==> src/rtl/snn_ram_arbiter_pkg.sv <==
// Shared sizing helpers and defaults for the SNN RAM arbiter slice.
package snn_ram_arbiter_pkg;

    localparam int unsigned NUM_REQ_DEF = 2;
    localparam int unsigned DATA_W_DEF  = 8;
    localparam int unsigned ADDR_W_DEF  = 8;

    // Round-robin pointer width; never below one bit so NUM_REQ=2 still has a pointer.
    function automatic int unsigned arb_ptr_w(input int unsigned n);
        return (n <= 2) ? 1 : $clog2(n);
    endfunction

endpackage

==> src/rtl/snn_ram_arbiter_if.sv <==
// Requester-side bus of the RAM arbiter: flattened per-requester request lanes plus returns.
interface snn_ram_arbiter_if
    import snn_ram_arbiter_pkg::*;
#(
    parameter int unsigned NUM_REQ    = NUM_REQ_DEF,
    parameter int unsigned DATA_WIDTH = DATA_W_DEF,
    parameter int unsigned ADDR_WIDTH = ADDR_W_DEF
);
    logic [NUM_REQ-1:0]            req;
    logic [NUM_REQ-1:0]            lock;
    logic [NUM_REQ-1:0]            we;
    logic [NUM_REQ*ADDR_WIDTH-1:0] addr;
    logic [NUM_REQ*DATA_WIDTH-1:0] wdata;
    logic [NUM_REQ-1:0]            gnt;
    logic [NUM_REQ-1:0]            rvalid;
    logic [DATA_WIDTH-1:0]         rdata;

    modport master (
        output req, lock, we, addr, wdata,
        input  gnt, rvalid, rdata
    );

    modport slave (
        input  req, lock, we, addr, wdata,
        output gnt, rvalid, rdata
    );
endinterface

==> src/rtl/snn_ram_arbiter_rr_pick.sv <==
// Combinational round-robin search: first set request at or after ptr, wrapping mod NUM_REQ.
module snn_ram_arbiter_rr_pick
    import snn_ram_arbiter_pkg::*;
#(
    parameter  int unsigned NUM_REQ = NUM_REQ_DEF,
    localparam int unsigned PTR_W   = arb_ptr_w(NUM_REQ)
) (
    input  logic [NUM_REQ-1:0] req,
    input  logic [PTR_W-1:0]   ptr,
    output logic [NUM_REQ-1:0] gnt_c,
    output logic [PTR_W-1:0]   idx_c,
    output logic               any_c
);

    always_comb begin : search
        int unsigned j;
        gnt_c = '0;
        idx_c = '0;
        any_c = 1'b0;
        j     = 0;
        for (int unsigned k = 0; k < NUM_REQ; k++) begin
            // Explicit wrap so non-power-of-two requester counts stay in range.
            j = 32'(ptr) + k;
            if (j >= NUM_REQ) j = j - NUM_REQ;
            if (!any_c && req[PTR_W'(j)]) begin
                any_c = 1'b1;
                idx_c = PTR_W'(j);
            end
        end
        if (any_c) gnt_c[idx_c] = 1'b1;
    end

endmodule

==> src/rtl/snn_ram_arbiter.sv <==
// Shares one single-port synchronous RAM between NUM_REQ requesters: round-robin with burst lock.
module snn_ram_arbiter
    import snn_ram_arbiter_pkg::*;
#(
    parameter int unsigned NUM_REQ    = NUM_REQ_DEF,
    parameter int unsigned DATA_WIDTH = DATA_W_DEF,
    parameter int unsigned ADDR_WIDTH = ADDR_W_DEF
) (
    input  logic                  clk,
    input  logic                  rst_n,
    snn_ram_arbiter_if.slave      bus,
    output logic [ADDR_WIDTH-1:0] mem_addr,
    output logic [DATA_WIDTH-1:0] mem_data,
    output logic                  mem_we,
    input  logic [DATA_WIDTH-1:0] mem_q
);

    localparam int unsigned PTR_W = arb_ptr_w(NUM_REQ);

    logic [PTR_W-1:0]      ptr_q;
    logic [PTR_W-1:0]      lock_own_q;
    logic                  lock_vld_q;
    logic [ADDR_WIDTH-1:0] last_addr_q;
    logic [NUM_REQ-1:0]    rvalid_q;

    logic [NUM_REQ-1:0]    pick_gnt;
    logic [PTR_W-1:0]      pick_idx;
    logic                  pick_any;
    logic                  locked;
    logic [NUM_REQ-1:0]    gnt_c;
    logic [PTR_W-1:0]      win_idx;
    logic                  win_any;
    logic [PTR_W-1:0]      ptr_nxt;

    snn_ram_arbiter_rr_pick #(.NUM_REQ(NUM_REQ)) u_pick (
        .req   (bus.req),
        .ptr   (ptr_q),
        .gnt_c (pick_gnt),
        .idx_c (pick_idx),
        .any_c (pick_any)
    );

    // Lock owner overrides round-robin only while it keeps requesting; reset blocks all grants.
    assign locked = rst_n && lock_vld_q && bus.req[lock_own_q];

    always_comb begin
        win_idx = pick_idx;
        win_any = rst_n && pick_any;
        gnt_c   = rst_n ? pick_gnt : '0;
        if (locked) begin
            win_idx        = lock_own_q;
            win_any        = 1'b1;
            gnt_c          = '0;
            gnt_c[win_idx] = 1'b1;
        end
    end

    // Idle cycles hold the last address so the RAM output stays stable.
    always_comb begin
        mem_addr = last_addr_q;
        mem_data = '0;
        mem_we   = 1'b0;
        if (win_any) begin
            mem_addr = bus.addr[32'(win_idx)*ADDR_WIDTH +: ADDR_WIDTH];
            mem_data = bus.wdata[32'(win_idx)*DATA_WIDTH +: DATA_WIDTH];
            mem_we   = bus.we[win_idx];
        end
    end

    assign ptr_nxt = (win_idx == PTR_W'(NUM_REQ - 1)) ? '0 : win_idx + PTR_W'(1);

    always_ff @(posedge clk) begin
        if (!rst_n) begin
            ptr_q       <= '0;
            lock_own_q  <= '0;
            lock_vld_q  <= 1'b0;
            last_addr_q <= '0;
            rvalid_q    <= '0;
        end else begin
            rvalid_q <= '0;
            if (lock_vld_q && !bus.req[lock_own_q]) lock_vld_q <= 1'b0;
            if (win_any) begin
                last_addr_q <= mem_addr;
                if (bus.lock[win_idx]) begin
                    lock_own_q <= win_idx;
                    lock_vld_q <= 1'b1;
                end else begin
                    ptr_q      <= ptr_nxt;
                    lock_vld_q <= 1'b0;
                end
                if (!bus.we[win_idx]) rvalid_q <= gnt_c;
            end
        end
    end

    // A read in flight when reset hits is discarded rather than reported.
    assign bus.gnt    = gnt_c;
    assign bus.rvalid = rvalid_q & {NUM_REQ{rst_n}};
    assign bus.rdata  = mem_q;

endmodule

==> src/flat_wrapper.sv <==
// flat-port wrapper written by rule: the top's interface ports become plain ports
module snn_ram_arbiter_flat import snn_ram_arbiter_pkg::*;
#(
    parameter int unsigned NUM_REQ    = NUM_REQ_DEF,
    parameter int unsigned DATA_WIDTH = DATA_W_DEF,
    parameter int unsigned ADDR_WIDTH = ADDR_W_DEF
)
  (clk, rst_n, mem_addr, mem_data, mem_we, mem_q, bus_req, bus_lock, bus_we, bus_addr, bus_wdata, bus_gnt, bus_rvalid, bus_rdata);
  snn_ram_arbiter_if #(.NUM_REQ(NUM_REQ), .DATA_WIDTH(DATA_WIDTH), .ADDR_WIDTH(ADDR_WIDTH)) bus_i ();
  input  logic clk;
  input  logic rst_n;
  output logic [ADDR_WIDTH-1:0] mem_addr;
  output logic [DATA_WIDTH-1:0] mem_data;
  output logic mem_we;
  input  logic [DATA_WIDTH-1:0] mem_q;
  input wire logic [$bits(bus_i.req)-1:0] bus_req;
  input wire logic [$bits(bus_i.lock)-1:0] bus_lock;
  input wire logic [$bits(bus_i.we)-1:0] bus_we;
  input wire logic [$bits(bus_i.addr)-1:0] bus_addr;
  input wire logic [$bits(bus_i.wdata)-1:0] bus_wdata;
  output wire logic [$bits(bus_i.gnt)-1:0] bus_gnt;
  output wire logic [$bits(bus_i.rvalid)-1:0] bus_rvalid;
  output wire logic [$bits(bus_i.rdata)-1:0] bus_rdata;
  assign bus_i.req = bus_req;
  assign bus_i.lock = bus_lock;
  assign bus_i.we = bus_we;
  assign bus_i.addr = bus_addr;
  assign bus_i.wdata = bus_wdata;
  assign bus_gnt = bus_i.gnt;
  assign bus_rvalid = bus_i.rvalid;
  assign bus_rdata = bus_i.rdata;
  snn_ram_arbiter #(.NUM_REQ(NUM_REQ), .DATA_WIDTH(DATA_WIDTH), .ADDR_WIDTH(ADDR_WIDTH)) u_core (.clk(clk), .rst_n(rst_n), .bus(bus_i), .mem_addr(mem_addr), .mem_data(mem_data), .mem_we(mem_we), .mem_q(mem_q));
endmodule
==> config.mk <==
export PLATFORM = ihp-sg13g2
export DESIGN_NAME = snn_ram_arbiter_flat
export DESIGN_NICKNAME = d
export VERILOG_FILES = /design/src/rtl/snn_ram_arbiter_pkg.sv /design/src/rtl/snn_ram_arbiter_if.sv /design/src/rtl/snn_ram_arbiter_rr_pick.sv /design/src/rtl/snn_ram_arbiter.sv /design/src/flat_wrapper.sv
export SDC_FILE = /design/constraint.sdc
export NUM_CORES = 1
export LEC_CHECK = 0
export BUFFER_PORTS_ARGS = -buffer_cell sg13g2_buf_4
export CAP_MARGIN = 20
export CORE_MARGIN = 35
export CORE_UTILIZATION = 43
export CTS_CLUSTER_DIAMETER = 60
export DETAILED_ROUTE_END_ITERATION = 10
export GPL_TIMING_DRIVEN = 0
export HOLD_SLACK_MARGIN = 0.05
export PLACE_DENSITY = 0.8
export SLEW_MARGIN = 20
export SYNTH_ARGS = -nofsm -noshare
export SYNTH_HDL_FRONTEND = slang
export SYNTH_SLANG_ARGS = --single-unit
==> constraint.sdc <==
create_clock -name clk -period 1.5 [get_ports clk]
set_clock_uncertainty 0.2 [all_clocks]
set_input_delay 0.225 -clock clk [delete_from_list [all_inputs] [get_ports clk]]
set_output_delay 0.225 -clock clk [all_outputs]
set_load 0.03 [all_outputs]
=== After elaboration in Yosys (flattened, before gate mapping) ===
Cells that the tools add are included.

* Register bits: 13
* Bits in latches: 0
* Memory bits (writable): 0
* Memory bits (read-only): 0
* Bits of input ports: 48
* Output and inout port bits: 29
* Logic and storage cells: 69
* Memories: 0

* $add $sub $neg: 4
* $mul: 0
* Divide/modulo/power cells: 0
* Magnitude comparators: 9
* Equal/unequal tests: 0
* Shifts and indexed selects: 2
* Muxes and demuxes: 32
* Bitwise logic cells: 4
* Reduce and logical (&&, ||, !) cells: 13

{| class="wikitable"
|+ Operator list
! cell !! number
|-
| variable part select 16 x 5 -> 8 bit || 2
|-
| 2-to-1 mux 1 bit || 25
|-
| 2-to-1 mux 8 bit || 2
|-
| < comparator 1 x 2 -> 1 bit (second input constant) || 5
|-
| logical AND 1 bit || 7
|-
| 2-to-1 mux 2 bit || 3
|-
| AND reduction 2 bit || 2
|-
| inverter 1 bit || 3
|-
| OR reduction 3 bit || 1
|-
| adder 1 x 1 -> 2 bit (second input constant) || 1
|-
| bitwise AND 2 bit || 1
|-
| demux 1 bit (select 1 bit) || 2
|-
| >= comparator 1 bit (second input constant) || 2
|-
| >= comparator 1 x 2 -> 1 bit (second input constant) || 1
|-
| >= comparator 2 bit (second input constant) || 1
|-
| zero test 1 bit || 2
|-
| nonzero test 2 bit || 1
|-
| subtractor 1 bit (second input constant) || 2
|-
| adder 1 bit (second input constant) || 1
|}

=== Logic depth before layout (Yosys ltp) ===
Gate-level depths: netlist (run 1).

* Depth in word-level cells: 15
* Depth in mapped cells: 6
* Gate-level depth less buffers: 4

=== Modules after synthesis ===
Synthesis (run 1) repeated with hierarchy kept, for this count alone.

* Cells, all modules: 145
* Area, all modules: 2,021.1 um^2

{| class="wikitable"
|+ Modules (own cells, without submodules)
! module !! times used !! cells an instance !! area each (um^2) !! seq. area each (um^2)
|-
| snn_ram_arbiter || 1 || 139 || 1,972.1 || 636.9
|-
| snn_ram_arbiter_rr_pick || 1 || 6 || 49.0 || 0.0
|}

=== Worst setup path after synthesis (run 1) ===
OpenSTA, ideal clock, no wires.

* Path type: register to output
* Start point: reg u_core.lock_vld_q
* End point: out mem_data[0]
* Arrival time: 0.990 ns
* Required time: 1.075 ns
* Setup slack: 0.085 ns
* Cell stages (with the launch flop): 7
* Path buffers: 2
* Cell sequence: dfrbpq_1 -> mux2_1 -> buf_4 -> a21oi_1 -> buf_1 -> nand2_1 -> o21ai_1

* Word-level cells in the longest chain between the ends: 5
* Elaborated cells on any way between the ends: 6
* Classes of those cells: shift (1); mux (3); reduce/logical (2)

{| class="wikitable"
|+ RTL lines
! what !! line !! text
|-
| from (decl) || snn_ram_arbiter.sv:22 || <nowiki>logic lock_vld_q;</nowiki>
|-
| from (signal assigned) || snn_ram_arbiter.sv:76 || <nowiki>lock_vld_q <= 1'b0;</nowiki>
|-
| from (signal assigned) || snn_ram_arbiter.sv:81 || <nowiki>if (lock_vld_q && !bus.req[lock_own_q]) lock_vld_q <= 1'b0;</nowiki>
|-
| from (signal assigned) || snn_ram_arbiter.sv:86 || <nowiki>lock_vld_q <= 1'b1;</nowiki>
|-
| logical AND 1 bit (*) (2 in series) || snn_ram_arbiter.sv:44 || <nowiki>assign locked = rst_n && lock_vld_q && bus.req[lock_own_q];</nowiki>
|-
| 2-to-1 mux 1 bit || snn_ram_arbiter.sv:50 || <nowiki>if (locked) begin</nowiki>
|-
| variable part select 16 x 5 -> 8 bit || snn_ram_arbiter.sv:65 || <nowiki>mem_data = bus.wdata[32'(win_idx)*DATA_WIDTH +: DATA_WIDTH];</nowiki>
|-
| 2-to-1 mux 8 bit (*) || snn_ram_arbiter.sv:63 || <nowiki>if (win_any) begin</nowiki>
|-
| to (decl) || flat_wrapper.sv:13 || <nowiki>output logic [DATA_WIDTH-1:0] mem_data;</nowiki>
|}

Mark *: on every way between the ends. The rest lies on a longest branch, timed or not.

=== Final worst setup path (run 1) ===
* Start point: reg u_core.lock_vld_q
* End point: out mem_we

* Word-level cells in the longest chain between the ends: 6
* Elaborated cells on any way between the ends: 7
* Classes of those cells: mux (5); reduce/logical (2)

{| class="wikitable"
|+ RTL lines
! what !! line !! text
|-
| logical AND 1 bit (*) (2 in series) || snn_ram_arbiter.sv:44 ||
|-
| 2-to-1 mux 1 bit || snn_ram_arbiter.sv:50 ||
|-
| 2-to-1 mux 1 bit (implied by the code) (2 in series) || snn_ram_arbiter.sv:66 || <nowiki>mem_we = bus.we[win_idx];</nowiki>
|-
| 2-to-1 mux 1 bit (*) || snn_ram_arbiter.sv:63 ||
|-
| to (decl) || flat_wrapper.sv:14 || <nowiki>output logic mem_we;</nowiki>
|}

Mark *: on every way between the ends. The rest lies on a longest branch, timed or not. The select of a mux whose other input is x is not followed.

==> results of run 1 <==
[per-layer routing]
layer   vias up  wire, µm  part of all wire  global-route usage
Metal5        -         0                 0                   0
Metal4        0       248             0.033                   0
Metal3       56      2660              0.36              0.0733
Metal2      596      4560              0.61               0.156
Metal1      668         -                 -                   -
[through the flow]
stage / setup WS (ns) / instances
floorplan: 0.0854 / 150
global placement: -0.0153 / 217
detailed placement: -0.563 / 226
CTS: -0.247 / 246
global route: -0.311 / 252
finish: -0.244 / 252
[timing repair]
| item | CTS | global route |
|---|---|---|
| endpoints found under the setup margin | 26 | 19 |
| endpoints found under the hold margin | 3 | 0 |
| resized for setup | 23 | 4 |
| pin swaps | 12 | 13 |
| hold buffers | 3 | 0 |
| setup buffers | 18 | 7 |
[how the worst min path moves through the flow]
stage,endpoint,slack (ns),cells after the start
2_1_floorplan,u_core.rvalid_q[0],0.08,1
3_3_place_gp,u_core.last_addr_q[0],0.1,1
3_5_place_dp,u_core.last_addr_q[7],0.10,1
4_1_cts,u_core.lock_vld_q,0.08,4
5_1_grt,u_core.last_addr_q[3],0.12,4
6_report,u_core.last_addr_q[3],0.11,4
[synthesized netlist by cell type (2+ instances only)]
master,number
and2_1,6
nand2_1,12
o21ai_1,24
nand3_1,8
buf_4,2
a22oi_1,2
dfrbpq_1,13
buf_1,12
a21o_1,24
buf_2,2
inv_1,23
[kinds of logic (layout without fill, tap and decap cells)]
logic type | after synthesis | after routing
flip-flops | 13 | 13
other | 1 | 13
AO/OA/AOI/OAI | 51 | 51
multiplexers | 1 | 1
buffers and inverters | 40 | 142
AND/OR/NAND/NOR | 32 | 32
[state kept, by name (all words and copies together) (netlist names)]
register	cells
u_core.last_addr_q	8
u_core.rvalid_q	2
u_core.lock_vld_q	1
u_core.ptr_q	1
u_core.lock_own_q	1
[where the power goes]
group / total (W) / internal, W / switching (W)
Combinational: 0.000348 / 0.000187 / 0.000161
Sequential: 0.000502 / 0.000494 / 0.00000870
Clock: 0.000122 / 0.0000425 / 0.0000790
Total: 0.000972 / 0.000723 / 0.000248
[final cells by class]
| type | count | area, µm² |
|---|---|---|
| Timing Repair Buffer | 99 | 1380 |
| Buffer | 16 | 167 |
| Sequential cell | 13 | 640 |
| Inverter | 23 | 127 |
| Multi-Input combinational cell | 84 | 855 |
| Clock buffer | 3 | 27.2 |
| Clock inverter | 1 | 5.44 |
| Tie cell | 13 | 94.3 |
| Fill cell | 151 | 562 |
[worst max-delay path, cell delays in order (launching register included)]
cell and delay (ns):
dfrbpq_2 0.21, mux2_2 0.19, buf_8 0.08, o21ai_1 0.12
buf_4 0.14, buf_16 0.08, buf_16 0.07, buf_16 0.06
o21ai_1 0.07, buf_4 0.11
==> reports/results.txt, run 1 <==
Status = finished with violations
Failing checks = setup timing
Ports = 77
Final period util = 1.16
DRC errors left = 0
Largest family of logic cells by synthesized area = compound AO/OA/AOI/OAI gates
Final Hold Viols = 0
CP Data Arrival Time = 1.32 ns
F_max = 0.573 GHz
Critical Path Source = u_core.lock_vld_q
Core Area = 3860 µm²
Synth area leaders = dfrbpq_1, a21o_1, o21ai_1
Worst slew pin tran = 0.286 ns
Rel. slew slack = 0.886
Warnings from Yosys = 1
Post-synthesis sequential area ratio = 0.359
Root buf cell = buf_2
Register bit total from synthesis = 13
Synth top area share = 0.359
FF-to-FF End = u_core.last_addr_q[2]
Largest net degree at the start of global routing = 9
Post-route cell area = 3300 µm²
Via-to-Cell Ratio = 5.24
Post-synthesis compound-gate area fraction = 0.312
Clock Latency Late Sink = 0.18 ns
Total CTS buffers = 3
Gr ovfl total = 0
Clock Path Buffers = 2
Total of max-cap violations = 0
Share of cells above drive strength 1 = 0.349
Pleak = 70.5 nW
Die H = 134 µm
Taps Inserted = 0
Startpoint types = flop
Min-Delay Path Class = input port to flop
Fin util = 0.854
Required time worst endpoint = 1.07 ns
Worst vdd ir = 4.38 mV
Endpoints failing setup = 19
Initial Util = 0.460
Hold Slack = 0.111 ns
Reg2reg start = u_core.lock_vld_q
CP max FO = 8
RSZ-0062 raised after global routing = true
P&R area growth vs syn = 85.9%
Synth cell types = 21
Cell Area, Placed = 2900 µm²
Gr usage total = 0.0551
Most common cell after layout, fill and taps aside = buf_4
Row cnt = 16
Synthesized area per cell = 12.9 µm²
TNS Setup = -3.81 ns
Pwr Total = 0.000972 W
Routability cong. = 0.559
Setup CP Type = flop to primary output
CP endpoint kind = primary output
Most frequent cells in the layout = buf_4, buf_1, o21ai_1, a21o_1, inv_1
Ant diodes = 0
Simple-gate share of the synthesized area = 0.155
Post-detailed-route count of antenna-violating nets = 0
CTS tree = built
Max-fanout violation count = 0
Mux share of post-synthesis cell area = 0.0102
P per Cell Area = 295 nW/µm²
Average wire per standard cell = 29.6 µm
XOR/XNOR share of the synthesized area = 0
Top FF cell, synth = dfrbpq_1
Length in cells of the worst reg-to-reg path = 9
Antenna violations before repair = 0
Cell Area, Synth = 1770 µm²
Drt first pass iters = 4
Post-DP HPWL = 6170 µm
Worst setup path end = mem_we
Gate count after technology mapping = 138
Reg clk slew, reported paths = 0.09 ns
First-pass GRT wire length = 10500 µm
Post-route setup slack = -0.244 ns
Final Max Tran Viols = 0
Hold Startpoint = bus_addr[11]
Reg2Reg Setup Slack = 0.05 ns
H-tree levels = 1
Die ar. = 18000 µm²
Clock Sinks = 13
Number of global-route vias before repair = 1311
Routed wire length = 7460 µm
Iteration-0 DRC Markers = 80
Die width = 134 µm
IO Port Bufs = 67
Min Tclk post-route = 1.74 ns
Final nets = 301
Via count = 1320
Largest area contributor in the netlist = dfrbpq_1
(Power assumes the default switching activity.)
==> run 2: changes to the inputs <==
- GPL_ROUTABILITY_DRIVEN: unset -> 0
- RECOVER_POWER: unset -> 50
==> run 2 against run 1 <==
Compared with the run above:
- the run still ends with setup timing unresolved
- sequential cell count stayed put
- non-clock buffer count stayed put
- cell area decreased by 1.8%
- critical path depth down 1
- fmax is 0.57% lower
- sequential power about the same
- cell count unchanged
- hold slack lost 0.0057 ns
==> reports/results.txt, run 2 (synthesis gave the netlist of run 1 again) <==
Max-fanout violation count = 0 (unchanged)
Metal4 wire length = 262 µm (+5.6%)
Endpoints failing setup = 19 (unchanged)
Ports = 77 (unchanged)
F_max = 0.570 GHz (-0.57%)
Die ar. = 18000 µm² (unchanged)
IO Port Bufs = 67 (unchanged)
Clock Sinks = 13 (unchanged)
Metal2 WL = 4520 µm (-0.83%)
Slowest cell on crit path = dfrbpq_2
CP endpoint kind = primary output
Post-detailed-route count of antenna-violating nets = 0 (unchanged)
Cell Area, Placed = 2900 µm² (unchanged)
Rel. slew slack = 0.891 (+0.00480)
Most common cell after layout, fill and taps aside = buf_4
Root buf cell = buf_2
Bufs and invs on worst path = 4 (-2)
Die H = 134 µm (unchanged)
Iteration-0 DRC Markers = 71 (-11%)
Crit path cell chain = mux2_2 > buf_8 > o21ai_1 > buf_4 > buf_16 > o21ai_1 > a21o_1 > buf_4
Post-route setup slack = -0.254 ns (-0.00991 ns)
Failing checks = setup timing
Biggest register = u_core.last_addr_q
P&R area growth vs syn = 82.6%
Core Area = 3860 µm² (unchanged)
Average wire per standard cell = 29.6 µm (about the same)
Number of global-route vias before repair = 1311 (unchanged)
Min Tclk post-route = 1.75 ns (+0.00992 ns)
Total of max-cap violations = 0 (unchanged)
Top delay family on crit path = buffers and inverters
Setup CP Type = flop to primary output
Final Max Tran Viols = 0 (unchanged)
Most frequent cells in the layout = buf_4, buf_1, o21ai_1, a21o_1, inv_1
CP Data Arrival Time = 1.33 ns (about the same)
Initial Util = 0.460 (unchanged)
TNS Setup = -3.94 ns (-0.134 ns)
P per Cell Area = 297 nW/µm² (+0.84%)
Length in cells of the worst reg-to-reg path = 9 (unchanged)
Metal3 wire len = 2680 µm (+1.0%)
Filler Cell Count = 159 (+5.3%)
Max reg flops = 8 (unchanged)
CTS tree = built
Via count = 1325 (+0.38%)
Post-route cell area = 3240 µm² (-1.8%)
CP max FO = 8 (unchanged)
Reg clk slew, reported paths = 0.08 ns (about the same)
Pleak = 71.7 nW (+1.7%)
Worst slew pin tran = 0.274 ns (-0.0120 ns)
Die width = 134 µm (unchanged)
Status = finished with violations
Final nets = 301 (unchanged)
Cell depth of the worst setup path = 8 (-1)
Row cnt = 16 (unchanged)
Drt first pass iters = 4 (unchanged)
Hold Path Depth = 4 (unchanged)
Post-DP HPWL = 6170 µm (unchanged)
Required time worst endpoint = 1.07 ns (about the same)
DRC errors left = 0 (unchanged)
Routed wire length = 7460 µm (about the same)
Max layer used = Metal4
Taps Inserted = 0 (unchanged)
Clock Path Buffers = 2 (unchanged)
Via-to-Cell Ratio = 5.26 (+0.38%)
H-tree levels = 1 (unchanged)
Share of cells above drive strength 1 = 0.313 (-0.0357)
RSZ-0062 raised after global routing = true
Gr usage total = 0.0551 (unchanged)
Startpoint types = flop
Final Hold Viols = 0 (unchanged)
CP max stage delay = 0.21 ns (about the same)
Ant diodes = 0 (unchanged)
Total CTS buffers = 3 (unchanged)
Largest net degree at the start of global routing = 9 (unchanged)
Final period util = 1.17 (+0.00661)
First-pass GRT wire length = 10500 µm (unchanged)
Gr ovfl total = 0 (unchanged)
Antenna violations before repair = 0 (unchanged)
Biggest registers after layout = u_core.last_addr_q x8, u_core.rvalid_q x2
Clock Latency Late Sink = 0.18 ns (about the same)
Min-Delay Path Class = input port to flop
Worst vdd ir = 4.83 mV (+10%)
run 2: cell types whose count changed in the layout (fill, tap and decap cells not counted):
cell	delta
buf_1	+8
dlygate4sd2_1	+1
buf_4	-9
run 2: repair_timing:
item / CTS / global route
setup buffers: 18 / 7
gates resized for setup: 23 / 4
pin swaps: 12 / 13
setup endpoints to repair: 26 / 19
endpoints found under the hold margin: 3 / 0
hold buffers: 3 / 0
run 2: layout make-up:
cell class / count / area [µm²] / share of cell area
clock inverter: 1 / 5.44 / 0.00168
multi-input combinational: 84 / 855 / 0.264
sequential: 13 / 640 / 0.198
clock buffer: 3 / 27.2 / 0.00840
tie: 13 / 94.3 / 0.0291
inverter: 23 / 127 / 0.0392
buffer: 16 / 167 / 0.0515
timing repair buffer: 99 / 1320 / 0.409
run 2: path summary, 6_finish.rpt:
| kind | slack [ns] | end | startpoint |
|---|---|---|---|
| worst max register to register | 0.04 | u_core.last_addr_q[2] | u_core.lock_vld_q |
| worst min-delay path | 0.11 | u_core.lock_vld_q | bus_lock[1] |
| worst max-delay path | -0.25 | mem_addr[1] | u_core.lock_vld_q |
| worst min register to register | 0.12 | u_core.last_addr_q[6] | u_core.last_addr_q[6] |
run 2: metrics by stage:
step	worst slack, ns	util	hold slack [ns]	std cells	power, W
2_1_floorplan	0.0854	-	0.0778	150	0.000650
3_3_place_gp	-0.0153	0.734	0.0980	217	0.000791
3_5_place_dp	-0.563	0.751	0.103	226	0.000806
4_1_cts	-0.247	0.839	0.0803	246	0.000966
5_1_grt	-0.311	0.839	0.115	252	0.000998
6_report	-0.254	0.839	0.106	252	0.000963
run 2: routing by layer:
layer   vias to the layer above  GRT usage
Metal1                      668          -
Metal2                      606      0.156
Metal3                       51     0.0733
Metal4                        0          0
Metal5                        -          0
run 2: worst min-delay path, delay by kind of cell:
| kind | cells | cell delay [ns] |
|---|---|---|
| buffers and inverters | 2 | 0.09 |
| AOI/OAI and AO/OA | 1 | 0.06 |
| and+or+nand+nor | 1 | 0.08 |
run 2: report_power, final:
| group | switching, W | internal [W] | total, W |
|---|---|---|---|
| registers | 0.00000866 | 0.000494 | 0.000503 |
| clock network | 0.0000777 | 0.0000425 | 0.000120 |
| logic | 0.000160 | 0.000180 | 0.000340 |
